File: config.mk
export PLATFORM = asap7
export DESIGN_NAME = generic_arbiter_flat
export DESIGN_NICKNAME = d
export VERILOG_FILES = /design/src/rtl/generic_arbiter_pkg.sv /design/src/rtl/generic_arbiter_if.sv /design/src/rtl/generic_arbiter_fifo.sv /design/src/rtl/generic_arbiter.sv /design/src/flat_wrapper.sv
export SDC_FILE = /design/constraint.sdc
export NUM_CORES = 1
export LEC_CHECK = 0
export ABC_AREA = 1
export BUFFER_PORTS_ARGS = -buffer_cell BUFx3_ASAP7_75t_R
export CORE_ASPECT_RATIO = 2
export CORE_MARGIN = 2
export CORE_UTILIZATION = 30
export CORNER = TC
export CTS_CLUSTER_DIAMETER = 5
export CTS_CLUSTER_SIZE = 10
export DETAILED_ROUTE_END_ITERATION = 8
export HOLD_SLACK_MARGIN = 3.0
export PLACE_DENSITY = 0.55
export SLEW_MARGIN = 5
export SYNTH_ARGS = -nofsm -noshare
export SYNTH_HDL_FRONTEND = slang
export SYNTH_SLANG_ARGS = --single-unit
File: constraint.sdc
# times in ps, capacitances in fF
create_clock -name clk_i -period 910 [get_ports clk_i]
set_input_delay 45.5 -clock clk_i [delete_from_list [all_inputs] [get_ports clk_i]]
set_output_delay 45.5 -clock clk_i [all_outputs]
set_load 3 [all_outputs]
File: src/rtl/generic_arbiter_pkg.sv
// Shared types and helpers for the generic round-robin arbiter.
// The lock index is stored at a fixed maximum width so the struct is N-independent.
package generic_arbiter_pkg;

  localparam int unsigned LIDX_MAXW = 8;

  function automatic int unsigned idxw(input int unsigned n);
    return (n > 1) ? $clog2(n) : 1;
  endfunction

  typedef struct packed {
    logic                 lock_q;
    logic [LIDX_MAXW-1:0] lidx_q;
  } lock_state_t;

endpackage

File: src/rtl/generic_arbiter_if.sv
// Requester-side and output-stream signals of the arbiter, bundled with modports.
interface generic_arbiter_if
  import generic_arbiter_pkg::*;
#(
  parameter int unsigned N  = 8,
  parameter int unsigned DW = 8
) ();

  localparam int unsigned IW = idxw(N);

  logic            flush_i;
  logic [IW-1:0]   rr_i;
  logic [N-1:0]    req_i;
  logic [N-1:0]    lock_i;
  logic [N-1:0]    gnt_o;
  logic [N*DW-1:0] data_i;
  logic            req_o;
  logic [DW-1:0]   data_o;
  logic            gnt_i;

  modport slave (
    input  flush_i, rr_i, req_i, lock_i, data_i, gnt_i,
    output gnt_o, req_o, data_o
  );

  modport master (
    output flush_i, rr_i, req_i, lock_i, data_i, gnt_i,
    input  gnt_o, req_o, data_o
  );

endinterface

File: src/rtl/generic_arbiter_fifo.sv
// DW x DEPTH synchronous output FIFO; DEPTH=0 degenerates to a wire-through
// whose empty/full track the upstream valid and downstream ready.
module generic_arbiter_fifo #(
  parameter int unsigned DW    = 8,
  parameter int unsigned DEPTH = 2
) (
  input  logic          clk_i,
  input  logic          rst_ni,
  input  logic          flush_i,
  input  logic          push_i,
  input  logic [DW-1:0] data_i,
  input  logic          pop_i,
  output logic [DW-1:0] data_o,
  output logic          full_o,
  output logic          empty_o
);

  if (DEPTH == 0) begin : g_bypass
    assign data_o  = data_i;
    assign empty_o = ~push_i;
    assign full_o  = ~pop_i;
  end else begin : g_fifo
    localparam int unsigned PW = (DEPTH > 1) ? $clog2(DEPTH) : 1;
    localparam int unsigned CW = $clog2(DEPTH + 1);

    logic [DW-1:0] r_mem [DEPTH];
    logic [PW-1:0] r_wp;
    logic [PW-1:0] r_rp;
    logic [CW-1:0] r_cnt;
    logic [PW-1:0] w_wp_nxt;
    logic [PW-1:0] w_rp_nxt;

    assign w_wp_nxt = (r_wp == PW'(DEPTH - 1)) ? '0 : r_wp + 1'b1;
    assign w_rp_nxt = (r_rp == PW'(DEPTH - 1)) ? '0 : r_rp + 1'b1;

    always_ff @(posedge clk_i or negedge rst_ni) begin
      if (!rst_ni) begin
        for (int unsigned i = 0; i < DEPTH; i++) r_mem[i] <= '0;
        r_wp  <= '0;
        r_rp  <= '0;
        r_cnt <= '0;
      end else if (flush_i) begin
        r_wp  <= '0;
        r_rp  <= '0;
        r_cnt <= '0;
      end else begin
        if (push_i) begin
          r_mem[r_wp] <= data_i;
          r_wp        <= w_wp_nxt;
        end
        if (pop_i) r_rp <= w_rp_nxt;
        if (push_i && !pop_i)      r_cnt <= r_cnt + 1'b1;
        else if (!push_i && pop_i) r_cnt <= r_cnt - 1'b1;
      end
    end

    assign data_o  = r_mem[r_rp];
    assign full_o  = (r_cnt == CW'(DEPTH));
    assign empty_o = (r_cnt == '0);
  end

endmodule

File: src/rtl/generic_arbiter.sv
// N-way round-robin arbiter with per-port lock, feeding one valid/ready stream
// through an optional output FIFO.
module generic_arbiter
  import generic_arbiter_pkg::*;
#(
  parameter int unsigned N      = 8,
  parameter int unsigned DW     = 8,
  parameter int unsigned EXT_RR = 0,
  parameter int unsigned LEAKY  = 0,
  parameter int unsigned DEPTH  = 2
) (
  input logic              clk_i,
  input logic              rst_ni,
  generic_arbiter_if.slave bus
);

  localparam int unsigned IW = idxw(N);
  localparam int unsigned SW = IW + 1;

  logic [IW-1:0] r_rr;
  lock_state_t   r_lock;

  logic [N-1:0]  w_own;
  logic [N-1:0]  w_elig;
  logic [N-1:0]  w_rot;
  logic [IW-1:0] w_ptr;
  logic [IW-1:0] w_off;
  logic [SW-1:0] w_sum;
  logic [IW-1:0] w_sel;
  logic [IW-1:0] w_sel_nxt;
  logic [DW-1:0] w_sel_data;
  logic          w_own_req;
  logic          w_own_lock;
  logic          w_locked;
  logic          w_any;
  logic          w_acc;
  logic          w_hs;
  logic          w_push;
  logic          w_pop;
  logic          w_full;
  logic          w_empty;

  // Owner decode compares the full stored index so no lock-state bit is left dangling.
  always_comb begin
    w_own = '0;
    for (int unsigned k = 0; k < N; k++) w_own[k] = (r_lock.lidx_q == LIDX_MAXW'(k));
  end

  always_comb begin
    w_ptr      = (EXT_RR != 0) ? bus.rr_i : r_rr;
    w_own_req  = |(bus.req_i & w_own);
    w_own_lock = |(bus.lock_i & w_own);
    // Lock drops out combinationally in the cycle its owner deasserts lock_i.
    w_locked   = r_lock.lock_q & w_own_lock;
    if (!w_locked)       w_elig = bus.req_i;
    else if (w_own_req)  w_elig = bus.req_i & w_own;
    else if (LEAKY != 0) w_elig = bus.req_i;
    else                 w_elig = '0;
    w_any = |w_elig;

    w_rot = N'({w_elig, w_elig} >> w_ptr);
    w_off = '0;
    for (int unsigned i = N; i > 0; i--) if (w_rot[i-1]) w_off = IW'(i - 1);
    w_sum = {1'b0, w_off} + {1'b0, w_ptr};
    w_sel = (w_sum >= SW'(N)) ? IW'(w_sum - SW'(N)) : IW'(w_sum);

    w_sel_nxt  = (w_sel == IW'(N - 1)) ? '0 : w_sel + 1'b1;
    w_sel_data = bus.data_i[w_sel*DW +: DW];
  end

  assign w_pop     = ~w_empty & bus.gnt_i;
  assign w_acc     = ~w_full | w_pop;
  assign w_hs      = w_any & w_acc & ~bus.flush_i;
  assign w_push    = (DEPTH == 0) ? w_any : w_hs;
  assign bus.gnt_o = w_hs ? (N'(1) << w_sel) : '0;
  assign bus.req_o = ~w_empty;

  always_ff @(posedge clk_i or negedge rst_ni) begin
    if (!rst_ni) begin
      r_rr   <= '0;
      r_lock <= '0;
    end else if (bus.flush_i) begin
      r_rr   <= '0;
      r_lock <= '0;
    end else begin
      if (r_lock.lock_q && !w_own_lock) r_lock.lock_q <= 1'b0;
      if (w_hs) begin
        if (bus.lock_i[w_sel]) begin
          r_rr          <= w_sel;
          r_lock.lock_q <= 1'b1;
          r_lock.lidx_q <= LIDX_MAXW'(w_sel);
        end else begin
          r_rr <= w_sel_nxt;
        end
      end
    end
  end

  generic_arbiter_fifo #(
    .DW    (DW),
    .DEPTH (DEPTH)
  ) u_fifo (
    .clk_i   (clk_i),
    .rst_ni  (rst_ni),
    .flush_i (bus.flush_i),
    .push_i  (w_push),
    .data_i  (w_sel_data),
    .pop_i   (w_pop),
    .data_o  (bus.data_o),
    .full_o  (w_full),
    .empty_o (w_empty)
  );

endmodule

File: src/flat_wrapper.sv
// flat-port wrapper written by rule: the top's interface ports become plain ports
module generic_arbiter_flat import generic_arbiter_pkg::*;
#(
  parameter int unsigned N      = 8,
  parameter int unsigned DW     = 8,
  parameter int unsigned EXT_RR = 0,
  parameter int unsigned LEAKY  = 0,
  parameter int unsigned DEPTH  = 2
)
  (clk_i, rst_ni, bus_flush_i, bus_rr_i, bus_req_i, bus_lock_i, bus_data_i, bus_gnt_i, bus_gnt_o, bus_req_o, bus_data_o);
  generic_arbiter_if #(.N(N), .DW(DW)) bus_i ();
  input logic clk_i;
  input logic rst_ni;
  input wire logic [$bits(bus_i.flush_i)-1:0] bus_flush_i;
  input wire logic [$bits(bus_i.rr_i)-1:0] bus_rr_i;
  input wire logic [$bits(bus_i.req_i)-1:0] bus_req_i;
  input wire logic [$bits(bus_i.lock_i)-1:0] bus_lock_i;
  input wire logic [$bits(bus_i.data_i)-1:0] bus_data_i;
  input wire logic [$bits(bus_i.gnt_i)-1:0] bus_gnt_i;
  output wire logic [$bits(bus_i.gnt_o)-1:0] bus_gnt_o;
  output wire logic [$bits(bus_i.req_o)-1:0] bus_req_o;
  output wire logic [$bits(bus_i.data_o)-1:0] bus_data_o;
  assign bus_i.flush_i = bus_flush_i;
  assign bus_i.rr_i = bus_rr_i;
  assign bus_i.req_i = bus_req_i;
  assign bus_i.lock_i = bus_lock_i;
  assign bus_i.data_i = bus_data_i;
  assign bus_i.gnt_i = bus_gnt_i;
  assign bus_gnt_o = bus_i.gnt_o;
  assign bus_req_o = bus_i.req_o;
  assign bus_data_o = bus_i.data_o;
  generic_arbiter #(.N(N), .DW(DW), .EXT_RR(EXT_RR), .LEAKY(LEAKY), .DEPTH(DEPTH)) u_core (.clk_i(clk_i), .rst_ni(rst_ni), .bus(bus_i));
endmodule
==> Word level (Yosys, flattened, before mapping) <==
Cells that the tools add are included.
{ "word_totals": {"output_inout_bits": 17, "inputBits": 87, "regBits": 32} }
{ "op_classes": {"n_eq_ne": 9, "bitwise": 12, "n_lt_le_gt_ge": 5, "n_addsub": 7, "n_mux": 37, "n_reduce_logical": 18, "shifts": 3} }
{ "op_table": {"columns": ["cell", "n"], "rows": [
  ["variable part select 64 x 7 -> 8 bit", 1],
  ["2-to-1 mux 8 bit", 7],
  ["2-to-1 mux 3 bit", 13],
  ["== test 8 x 3 -> 1 bit (second input constant)", 4],
  ["2-to-1 mux 9 bit", 3],
  ["OR reduction 8 bit", 3],
  ["bitwise AND 8 bit", 2],
  ["bitwise mux 16 bit", 1],
  ["== test 8 x 2 -> 1 bit (second input constant)", 2],
  [">> shifter 16 x 3 -> 8 bit", 1],
  ["demux 8 bit (select 1 bit)", 1],
  ["== test 8 x 1 -> 1 bit (second input constant)", 1],
  ["zero test 8 bit", 1],
  ["2-to-1 mux 1 bit", 8],
  ["<< shifter 1 x 3 -> 8 bit (first input constant)", 1],
  ["2-to-1 mux 2 bit", 3],
  ["nonzero test 2 bit", 3],
  ["adder 3 x 3 -> 4 bit", 1],
  ["bitwise AND 1 bit", 4],
  ["greater-or-equal comparator 2 bit (second input constant)", 2],
  ["greater-or-equal comparator 4 bit (second input constant)", 1],
  ["logical AND 1 bit", 4],
  ["less-than comparator 3 x 4 -> 1 bit (second input constant)", 1],
  ["NOT 1 -> 2 bit", 2],
  ["15 further kinds", 21]
]} }

==> Longest topological paths before layout <==
Gate-level depths: netlist of run 1.
{ "depth": {"ltp_word": 22, "mapped_depth": 26} }

==> Cells and area by module <==
Synthesis of run 1 repeated with hierarchy kept, for this count alone.
{ "hier_totals": {"hier_cells": 513, "area_unflattened_um2": 58.626} }
{ "by_module_without_submodules": {"columns": ["module", "seq_area_each_um2", "area_each_um2", "cells_per_inst", "instances"], "rows": [
  ["generic_arbiter", 2.654, 42.457, 410, 1],
  ["generic_arbiter_fifo", 7.582, 16.169, 103, 1]
]} }

==> Worst setup path before layout of run 1 <==
No wires, ideal clock.
{ "synth_timing": {"kind": "register to register", "startpoint": "reg u_core.r_lock[0] in the netlist's numbering", "endpoint": "reg u_core.u_fifo.g_fifo.r_mem[12] in the netlist's numbering", "required_time_ps": 885.1, "setup_time_ps": 24.9, "t_arrival_ps": 676.3, "stages_incl_launch_ff": 26, "path_buffers": 3, "path_slack_ps": 208.8, "period_less_slack_ps": 701.2, "path_cell_list": "DFFASRHQNx1 BUFx6f NOR2x2 NAND2x2 NOR2x1 NOR2x1 NAND2x1 OAI21x1 OAI21x1 NAND2x1 AND3x1 NOR2x1 NAND2x1 NAND2x1 INVx2 OAI21x1 AOI21x1 NOR3x1 BUFx3 FAx1 INVx1 BUFx2 OA21x2 OA21x2 OAI21x1 AOI21x1"} }
{ "synth_between": {"elab_chain_len": 19} }
{ "synth_lines": {"columns": ["item", "line_no", "rtl"], "rows": [
  ["start: declaration", "generic_arbiter.sv:21", "lock_state_t r_lock;"],
  ["== test 8 x 1 -> 1 bit (tied with other cells)", "generic_arbiter.sv:46", "for (int unsigned k = 0; k < N; k++) w_own[k] = (r_lock.lidx_q == LIDX_MAXW'(k));"],
  ["bitwise AND 8 bit (on tied branches)", "generic_arbiter.sv:51, generic_arbiter.sv:56, generic_arbiter.sv:52", null],
  ["OR reduction 8 bit (on tied branches)", "generic_arbiter.sv:51, generic_arbiter.sv:52", null],
  ["2-to-1 mux 8 bit / bitwise AND 1 bit (equally long branches)", "generic_arbiter.sv:56, generic_arbiter.sv:54", null],
  ["2-to-1 mux 8 bit *", "generic_arbiter.sv:55", "if (!w_locked) w_elig = bus.req_i;"],
  [">> shifter 16 x 3 -> 8 bit", "generic_arbiter.sv:61", "w_rot = N'({w_elig, w_elig} >> w_ptr);"],
  ["2-to-1 mux 3 bit (8 in series)", "generic_arbiter.sv:63", "for (int unsigned i = N; i > 0; i--) if (w_rot[i-1]) w_off = IW'(i - 1);"],
  ["adder 3 x 3 -> 4 bit", "generic_arbiter.sv:64", "w_sum = {1'b0, w_off} + {1'b0, w_ptr};"],
  ["greater-or-equal comparator 4 bit / subtractor 3 x 1 -> 3 bit (equally long branches)", "generic_arbiter.sv:65", "w_sel = (w_sum >= SW'(N)) ? IW'(w_sum - SW'(N)) : IW'(w_sum);"],
  ["2-to-1 mux 3 bit", "generic_arbiter.sv:65", null],
  ["variable part select 64 x 7 -> 8 bit", "generic_arbiter.sv:68", "w_sel_data = bus.data_i[w_sel*DW +: DW];"],
  ["bitwise mux 16 bit", "generic_arbiter_fifo.sv:48", "r_mem[r_wp] <= data_i;"],
  ["end signal: indexed assignment", "generic_arbiter_fifo.sv:48", null],
  ["end: declaration", "generic_arbiter_fifo.sv:26", "logic [DW-1:0] r_mem [DEPTH];"]
]} }
Mark *: on every way between the ends. The rest lies on a longest branch, timed or not.
A chain may end at the register's enable or synchronous reset.

==> Worst setup path after layout of run 1 <==
{ "layout_timing": {"startpoint": "reg u_core.r_lock[1] in the netlist's numbering", "endpoint": "out bus_gnt_o[7]"} }
{ "layout_between": {"elab_chain_len": 19} }
{ "layout_lines": {"columns": ["item", "line_no", "rtl"], "rows": [
  ["== test 8 x 1 -> 1 bit (tied with other cells)", "generic_arbiter.sv:46", null],
  ["bitwise AND 8 bit (on tied branches)", "generic_arbiter.sv:51, generic_arbiter.sv:56, generic_arbiter.sv:52", null],
  ["OR reduction 8 bit (on tied branches)", "generic_arbiter.sv:51, generic_arbiter.sv:52", null],
  ["2-to-1 mux 8 bit / bitwise AND 1 bit (equally long branches)", "generic_arbiter.sv:56, generic_arbiter.sv:54", null],
  ["2-to-1 mux 8 bit *", "generic_arbiter.sv:55", null],
  [">> shifter 16 x 3 -> 8 bit", "generic_arbiter.sv:61", null],
  ["2-to-1 mux 3 bit (8 in series)", "generic_arbiter.sv:63", null],
  ["adder 3 x 3 -> 4 bit", "generic_arbiter.sv:64", null],
  ["greater-or-equal comparator 4 bit / subtractor 3 x 1 -> 3 bit (equally long branches)", "generic_arbiter.sv:65", null],
  ["2-to-1 mux 3 bit", "generic_arbiter.sv:65", null],
  ["<< shifter 1 x 3 -> 8 bit", "generic_arbiter.sv:75", "assign bus.gnt_o = w_hs ? (N'(1) << w_sel) : '0;"],
  ["2-to-1 mux 8 bit *", "generic_arbiter.sv:75", null],
  ["end: declaration", "flat_wrapper.sv:20", "output wire logic [$bits(bus_i.gnt_o)-1:0] bus_gnt_o;"]
]} }
Marked as above.

==> metrics.md, run 1 <==
| Metric | Value |
|---|---|
| M4 Use GR | a little over 1% |
| Largest cells by area after synthesis | AOI21x1, DFFASRHQNx1, OAI21x1 |
| Wire length of the first global-routing pass | ~2.6 mm |
| Clock Latency Late Sink | roughly 55 ps |
| Post-cts sizing count | 0 |
| Row count | a little over 70 |
| Ys Warns | 1 |
| Antenna Nets Post-Route | 0 |
| CTS tree | built |
| Slew Viols, Final | 0 |
| Register-to-Register Setup Slack | between 100 and 150 ps |
| Pre-Repair DR Iteration Count | 3 |
| CTS root buffer | BUFx4 |
| # Post-CTS Setup Buffers | 0 |
| Reg2reg end | u_core.r_lock[2] |
| Final period util | 93.1% |
| GRT overflow | 0 |
| Htree depth | 1 |
| RSZ-0062 raised after global routing | no |
| Vias per Instance | about 6.2 |
| Syn-to-layout area delta | 21.3% |
| Total CTS buffers | 3 |
| DR vias | 4,735 |
| Mapped Avg Cell Area | about 0.11 sq um |
| Core Box Area | ~190 sq um |
| Fmax | 1180 MHz |
| CP required | approximately 860 ps |
| M2 Usage GRT | a little over a tenth |
| Routed length per placed instance | approximately 2.2 um |
| Die X | approximately 14 um |
| Final setup viols | 0 |
| CTS max path bufs | 2 |
| Worst R2R Path Depth | 24 |
| CTS hold repair buffers | 1 |
| Min Clock Period, post-route | 847 ps |
| Post-Syn Instances | between 500 and 600 |
| Global Route Usage Sum | around 6.3% |
| Most Crowded Layer GR | M3 |
| Pre-CTS setup slack | roughly 120 ps |
| Port Buffer Count | 100 |
| CP Class | flip-flop to output port |
| HPWL after detailed placement | about 1.5 mm |
| DRC viols | 0 |
| I/O pins | roughly 100 |
| Critical Path Source Type | flip-flop |
| Area leader, netlist | AOI21x1 |
| Clock Skews | 2.89 ps |
| Hold/Removal Path Class | input port to asynchronous set/reset pin |
| Nets | ~710 |
| Seq/Total Area, Yosys | about 18% |
| Multi-input logic area | about 43 sq um |
| # Max-Cap Violations | 0 |
| Crit path DAT | roughly 800 ps |
| Die Y | between 20 and 25 um |
| Synth top area share | 18.4% |
| Kind of end point of the critical path | output port |
| Iter 0 DRT Violations | 59 |
| FF+latch count, synth | 27 |
| Vias in the first global route | 4,791 |
| Largest net degree at the start of global routing | 31 |
| Setup_tns | 0 ps |
| Sink Count | 27 |
| Cell variety after synth | 27 |
| Initial Utilization | 30.6% |
| Post-Syn Area | around 58 sq um |
| Fillers | 1,049 |
| Setup WS post-layout | 63.1 ps |
| Status | complete, no violations |
| Final hold vios | 0 |
| Synth Flop Type | DFFASRHQNx1 |
| Critical R2R Launch | u_core.r_lock[1] |
| Die Area | about 330 sq um |
| Register Area | 10.2 sq um |
| GP Congestion | about 0.55 |
| CP max FO | 17 |
| Routed wire length | roughly 1.7 mm |
| Antenna diodes | 0 |
| M3 usage | between 10 and 15% |
| Post-synth ARST share | 100% |
| Clock slew at reported path FFs | 27 ps |
| Worst-Margin Slew | 187 ps |
| Share of layout cells above drive strength 1 | approximately a third |
| Max_slew headroom | around two fifths |
Yosys cell counts (2+ instances only):
master	number
AO21x1	5
NAND3x1	13
AND2x2	33
BUFx4f	2
NAND2x1	72
INVx1	53
DFFASRHQNx1	27
NOR2x2	3
NOR2x1	31
BUFx2	14
OR3x1	13
AOI21x1	92
AND4x1	2
BUFx3	9
OA21x2	39
AND3x1	17
OAI21x1	60
NAND2x2	4
NOR3x1	8
INVx2	4
BUFx6f	3
XOR2x2	6
kinds of logic after synthesis:
kind of cell | share of synthesized area [%]
simple gates | 32.8
other cells | 0.0751
buf+inv | 9.22
fa+ha+maj | 0.351
compound gates | 38.3
flops | 17.6
xor+xnor | 1.65
placed cells by master, fill, tap and decap left out:
cell	instances
AND2x2	33
AND3x1	17
AND4x1	2
AO21x1	5
AOI21x1	92
BUFx2	2
BUFx3	107
BUFx4	3
DFFASRHQNx1	27
FAx1	1
INVx1	53
INVx2	4
INVx3	1
NAND2x1	72
NAND2x2	4
NAND3x1	13
NOR2x1	31
NOR2x2	3
NOR3x1	8
OA21x2	39
OAI21x1	60
OAI22x1	1
OR3x1	13
TIEHIx1	27
XOR2x2	6
how the worst max path moves through the flow:
stage                                start                              to  slack, ps  cells after the start
after global routing      u_core.r_lock[1]                    bus_gnt_o[7]         36                     22
final                     u_core.r_lock[1]                    bus_gnt_o[7]         63                     22
after CTS                 u_core.r_lock[1]                    bus_gnt_o[7]         66                     22
after floorplan           u_core.r_lock[0]  u_core.u_fifo.g_fifo.r_mem[12]        209                     25
after detailed placement  u_core.r_lock[1]                u_core.r_lock[2]        124                     24
after global placement    u_core.r_lock[1]                u_core.r_lock[1]        134                     24
registers in the layout (all words and copies together) (netlist names):
| register | cells |
|---|---|
| u_core.u_fifo.g_fifo.r_mem | 16 |
| u_core.u_fifo.g_fifo.r_wp | 1 |
| u_core.r_lock | 4 |
| u_core.u_fifo.g_fifo.r_rp | 1 |
| u_core.r_rr | 3 |
| u_core.u_fifo.g_fifo.r_cnt | 2 |
worst max-delay path, cell delays in order (launching register included):
cell         delay (ps)
DFFASRHQNx1         109
NAND2x2              33
NOR2x1               29
NAND2x1              15
NAND2x1              17
NOR2x1               16
AOI21x1              50
AOI21x1              27
NAND2x1              25
AOI21x1              25
OR3x1                36
NAND2x1              19
INVx1                19
NOR2x1               18
INVx1                11
AO21x1               22
AND2x2               24
FAx1                 26
XOR2x2               33
XOR2x2               61
INVx1                59
AND3x1               39
BUFx3                23
routing by layer:
metal  part of all wire [%]  wire (um)
M3                       54        921
M6                        0          0
M2                       30        506
M5                       11        185
M4                      5.7         97
M7                        0          0
layout make-up:
type,count,area share [%]
timing repair buffer,108,13.4
tie,27,1.67
clock buffer,4,0.537
multi-input combinational,400,60.3
sequential,27,14.5
tap,144,5.95
inverter,58,3.72
stage by stage:
| step | instances | hold slack [ps] | utilization, % | instance area [sq um] |
|---|---|---|---|---|
| 6_report | 768 | 6.08 | 37.2 | 70.6 |
| 5_1_grt | 768 | 7.74 | 37.2 | 70.6 |
| 4_1_cts | 768 | 8.19 | 37.2 | 70.6 |
| 3_5_place_dp | 763 | 56.6 | 36.9 | 70.2 |
| 3_3_place_gp | 763 | 56.8 | 36.9 | 70.2 |
| 2_1_floorplan | 541 | 24.3 | - | 59.4 |
Power of run 1 is left out: the tool's default activity adds up to more than one toggle a clock period on the data nets, which glitch-free logic cannot reach.
==> run 2: changes to the inputs <==
--- a/config.mk
+++ b/config.mk
@@ -14,9 +14,12 @@
 export CTS_CLUSTER_DIAMETER = 5
 export CTS_CLUSTER_SIZE = 10
 export DETAILED_ROUTE_END_ITERATION = 8
-export HOLD_SLACK_MARGIN = 3.0
+export HOLD_SLACK_MARGIN = 6.0
 export PLACE_DENSITY = 0.55
+export SETUP_SLACK_MARGIN = 10.0
 export SLEW_MARGIN = 5
 export SYNTH_ARGS = -nofsm -noshare
 export SYNTH_HDL_FRONTEND = slang
+export SYNTH_HIERARCHICAL = 1
+export SYNTH_MINIMUM_KEEP_SIZE = 0
 export SYNTH_SLANG_ARGS = --single-unit
==> run 2 against run 1 <==
- hold slack worse by 0.21 ps
- count of clock-buffer cells in the layout fell by 1
- die area is 0.53% higher
- non-clock buffer count down 2
- synthesized area rose by 0.70%
- clock skew up 0.15 ps
- core utilization fell by 0.46 points
- final cell count shrank 0.65%
- critical path depth stayed put
- critical path type unchanged
- largest cell class unchanged
==> metrics.md, run 2 <==
| Metric | Value |
|---|---|
| Commonest non-fill, non-tap cell in the layout | BUFx3 |
| Largest cells by area after synthesis | DFFASRHQNx1, NAND2x1, AOI21x1 |
| Max_slew headroom | between 40% and 50% |
| Gate power share | ~87% |
| Die Y | 23.8 um |
| Maximum VDD drop | roughly 0.0024 V |
| Crit path buf inv count | 5 |
| Fillers | 1,047 |
| Clock share of power | roughly 2.6% |
| Min Clock Period, post-route | 840 ps |
| Core Box Area | between 150 and 200 sq um |
| # Max-Cap Violations | 0 |
| Status | complete, no violations |
| RSZ-0062 raised after global routing | no |
| DR vias | around 4,600 |
| Vias in the first global route | 4,634 |
| Max layer used | M5 |
| Initial Utilization | 30.7% |
| Nets | slightly above 700 |
| Row count | slightly above 70 |
| Area leader, netlist | DFFASRHQNx1 |
| CP max FO | 16 |
| Register Area | just over 10 sq um |
| Vias per Instance | 6.01 |
| Hold/Removal Path Class | input port to asynchronous set/reset pin |
| Cell variety after synth | 31 |
| Largest Register | u_core/u_fifo/g_fifo.r_mem |
| Syn-to-layout area delta | 19.6% |
| Post-synth ARST share | 100% |
| Antenna Nets Post-Route | 0 |
| Kind of end point of the critical path | output port |
| Setup_tns | 0 ps |
| Share of layout cells above drive strength 1 | between 30 and 40% |
| Synth Flop Type | DFFASRHQNx1 |
| M3 wire len | roughly 950 um |
| Global Route Usage Sum | 5.81% |
| Top post-synthesis cells by count | NAND2x1, OA21x2, AOI21x1 |
| # Post-CTS Setup Buffers | 0 |
| Pre-Repair DR Iteration Count | 2 |
| CP required | a little under 900 ps |
| Clock Skews | between 3 and 4 ps |
| Routed wire length | ~1.6 mm |
| Flip-flop count of the largest register after layout | 16 |
| Wire length of the first global-routing pass | ~2.5 mm |
| Worst hold slack | slightly below 6 ps |
| Largest net degree at the start of global routing | 38 |
| Post-Syn Instances | roughly 510 |
| Design Power | approximately 700 uW |
| PD cells | slightly below 10,000 nW/um^2 |
| Htree depth | 1 |
| Antenna diodes | 0 |
| Setup WS post-layout | between 60 and 70 ps |
| Pint | 332 uW |
| DRC viols | 0 |
| Port Buffer Count | 100 |
| Slowest cell on the critical path | DFFASRHQNx1 |
| Biggest cell delay along the critical path | ~110 ps |
| Register share of total power | 10.4% |
| Post-Syn Area | ~60 sq um |
| Synth top area share | roughly 17% |
| Final period util | between 90% and 100% |
| CP Class | flip-flop to output port |
| Most frequent cells in the layout | BUFx3, NAND2x1, OA21x2 |
| Top Registers | u_core/u_fifo/g_fifo.r_mem (16), u_core/r_lock (4), u_core/r_rr (3) |
| Net Sw Frac | between 50% and 60% |
| Final setup viols | 0 |
| Cell mode on critical path | NAND2x1 |
| Ys Warns | 34 |
| Crit path DAT | between 700 and 800 ps |
| CTS tree | built |
| Clock slew at reported path FFs | between 30 and 40 ps |
| Die Area | 330 sq um |
| M4 Wirelength | about 160 um |
| Worst-Margin Slew | roughly 190 ps |
| Critical Path Source Type | flip-flop |
| Crit-path leading delay family | simple AND/OR/NAND/NOR gates |
| Routed length per placed instance | around 2.1 um |
| Final hold vios | 0 |
| CTS root buffer | BUFx4 |
| Most common cell in the netlist | NAND2x1 |
| I/O pins | between 100 and 150 |
| Slew Viols, Final | 0 |
| Fmax | about 1200 MHz |
| Multi-input logic area | around 42 sq um |
| GP Congestion | approximately 0.56 |
| Iter 0 DRT Violations | 45 |
| GRT overflow | 0 |
| Clock Latency Late Sink | 56 ps |
| Routed length on M2 | roughly 430 um |
| Sink Count | 27 |
| FF+latch count, synth | 27 |
| Crit-path cells | BUFx3, NOR2x2, NAND2x1, NAND2x1, NOR2x1, AOI21x1, AOI21x1, NAND2x1, AOI21x1, OR3x1, NAND2x1, INVx1, NOR2x1, INVx1, AO21x1, AND2x2, FAx1, XOR2x2, XOR2x2, INVx2, AND3x1, BUFx3 |
| Pre-CTS setup slack | between 70 and 80 ps |
| HPWL after detailed placement | 1.40 mm |
| Seq/Total Area, Yosys | between 15 and 20% |
| Total CTS buffers | 3 |
| CTS max path bufs | 2 |
| Mapped Avg Cell Area | between 0.1 and 0.15 sq um |
| NetSw | ~360 uW |
| Die X | 13.9 um |
| Utilization after layout | around 37% |
| Leakage | 0.0515 uW |
-- run 2: kinds of logic (layout without fill, tap and decap cells) --
group / Yosys count / count (layout) / share of synthesized area, %
simple gates: 203 / 203 / 34.4
flops: 27 / 27 / 17.5
buf+inv: 86 / 167 / 10.4
other cells: 2 / 27 / 0.149
fa+ha+maj: 1 / 1 / 0.348
xor+xnor: 5 / 5 / 1.37
compound gates: 189 / 189 / 35.8
-- run 2: final timing paths --
kind,endpoint,startpoint,slack [ps],depth (start not counted)
min in group clk_i,u_core/u_fifo/g_fifo.r_rp,bus_flush_i,17,3
worst min-delay path,u_core/u_fifo/g_fifo.r_mem[12],rst_ni,6,2
worst max-delay path,bus_gnt_o[4],u_core/r_lock[2],70,22
worst max register to register,u_core/r_lock[0],u_core/r_lock[2],98,24
max in group asynchronous,u_core/r_lock[1],rst_ni,875,2
worst min register to register,u_core/u_fifo/g_fifo.r_mem[9],u_core/u_fifo/g_fifo.r_mem[9],55,1
-- run 2: area by class of cell --
type                    count  share of cell area, %
multi-input cells         398                   60.2
flip-flops and latches     27                   14.6
repair buffers            106                   13.2
well taps                 144                   5.99
inverters                  57                   3.82
tie cells                  27                   1.68
clock buffers               3                  0.436
clock inverters             1                  0.125
-- run 2: stage by stage --
step | area (sq um) | cells
global placement | 69.7 | 758
finish | 70.1 | 763
detailed placement | 69.7 | 758
floorplan | 59.7 | 538
CTS | 70.1 | 763
global route | 70.1 | 763
-- run 2: worst reg2reg max path: stages, from the launching register on --
cell and delay [ps]:
DFFASRHQNx1 114, BUFx3 54, NOR2x2 18, NAND2x1 13, NAND2x1 16, NOR2x1 15, AOI21x1 49, AOI21x1 33
NAND2x1 28, AOI21x1 23, OR3x1 35, NAND2x1 18, INVx1 18, NOR2x1 17, INVx1 11, AO21x1 22
AND2x2 24, FAx1 54, INVx1 82, BUFx3 52, OAI21x1 15, AOI21x1 29, NOR2x2 27, OAI21x1 27
OAI21x1 16
-- run 2: what timing repair did --
item,4_1_cts,5_1_grt
endpoints found under the hold margin,27,0
setup endpoints to repair,0,4
resized for setup,0,1
hold buffers,1,0
-- run 2: power groups by stage --
stage          Combinational, uW  Sequential [uW]  Clock (uW)
6_report                     599             71.7        18.1
5_1_grt                      632             73.0        19.4
4_1_cts                      608             72.0        18.7
3_5_place_dp                 608             73.2           0
3_3_place_gp                 602             72.8           0
2_1_floorplan                545             66.1           0
-- run 2: per-layer routing --
metal  global-route usage [%]  vias to the layer above
M7                          0                        -
M6                          0                        0
M5                       1.48                        0
M4                       2.73                       51
M3                       15.0                      201
M2                       8.42                     2453
M1                          -                     1878
(Power assumes the default switching activity.)
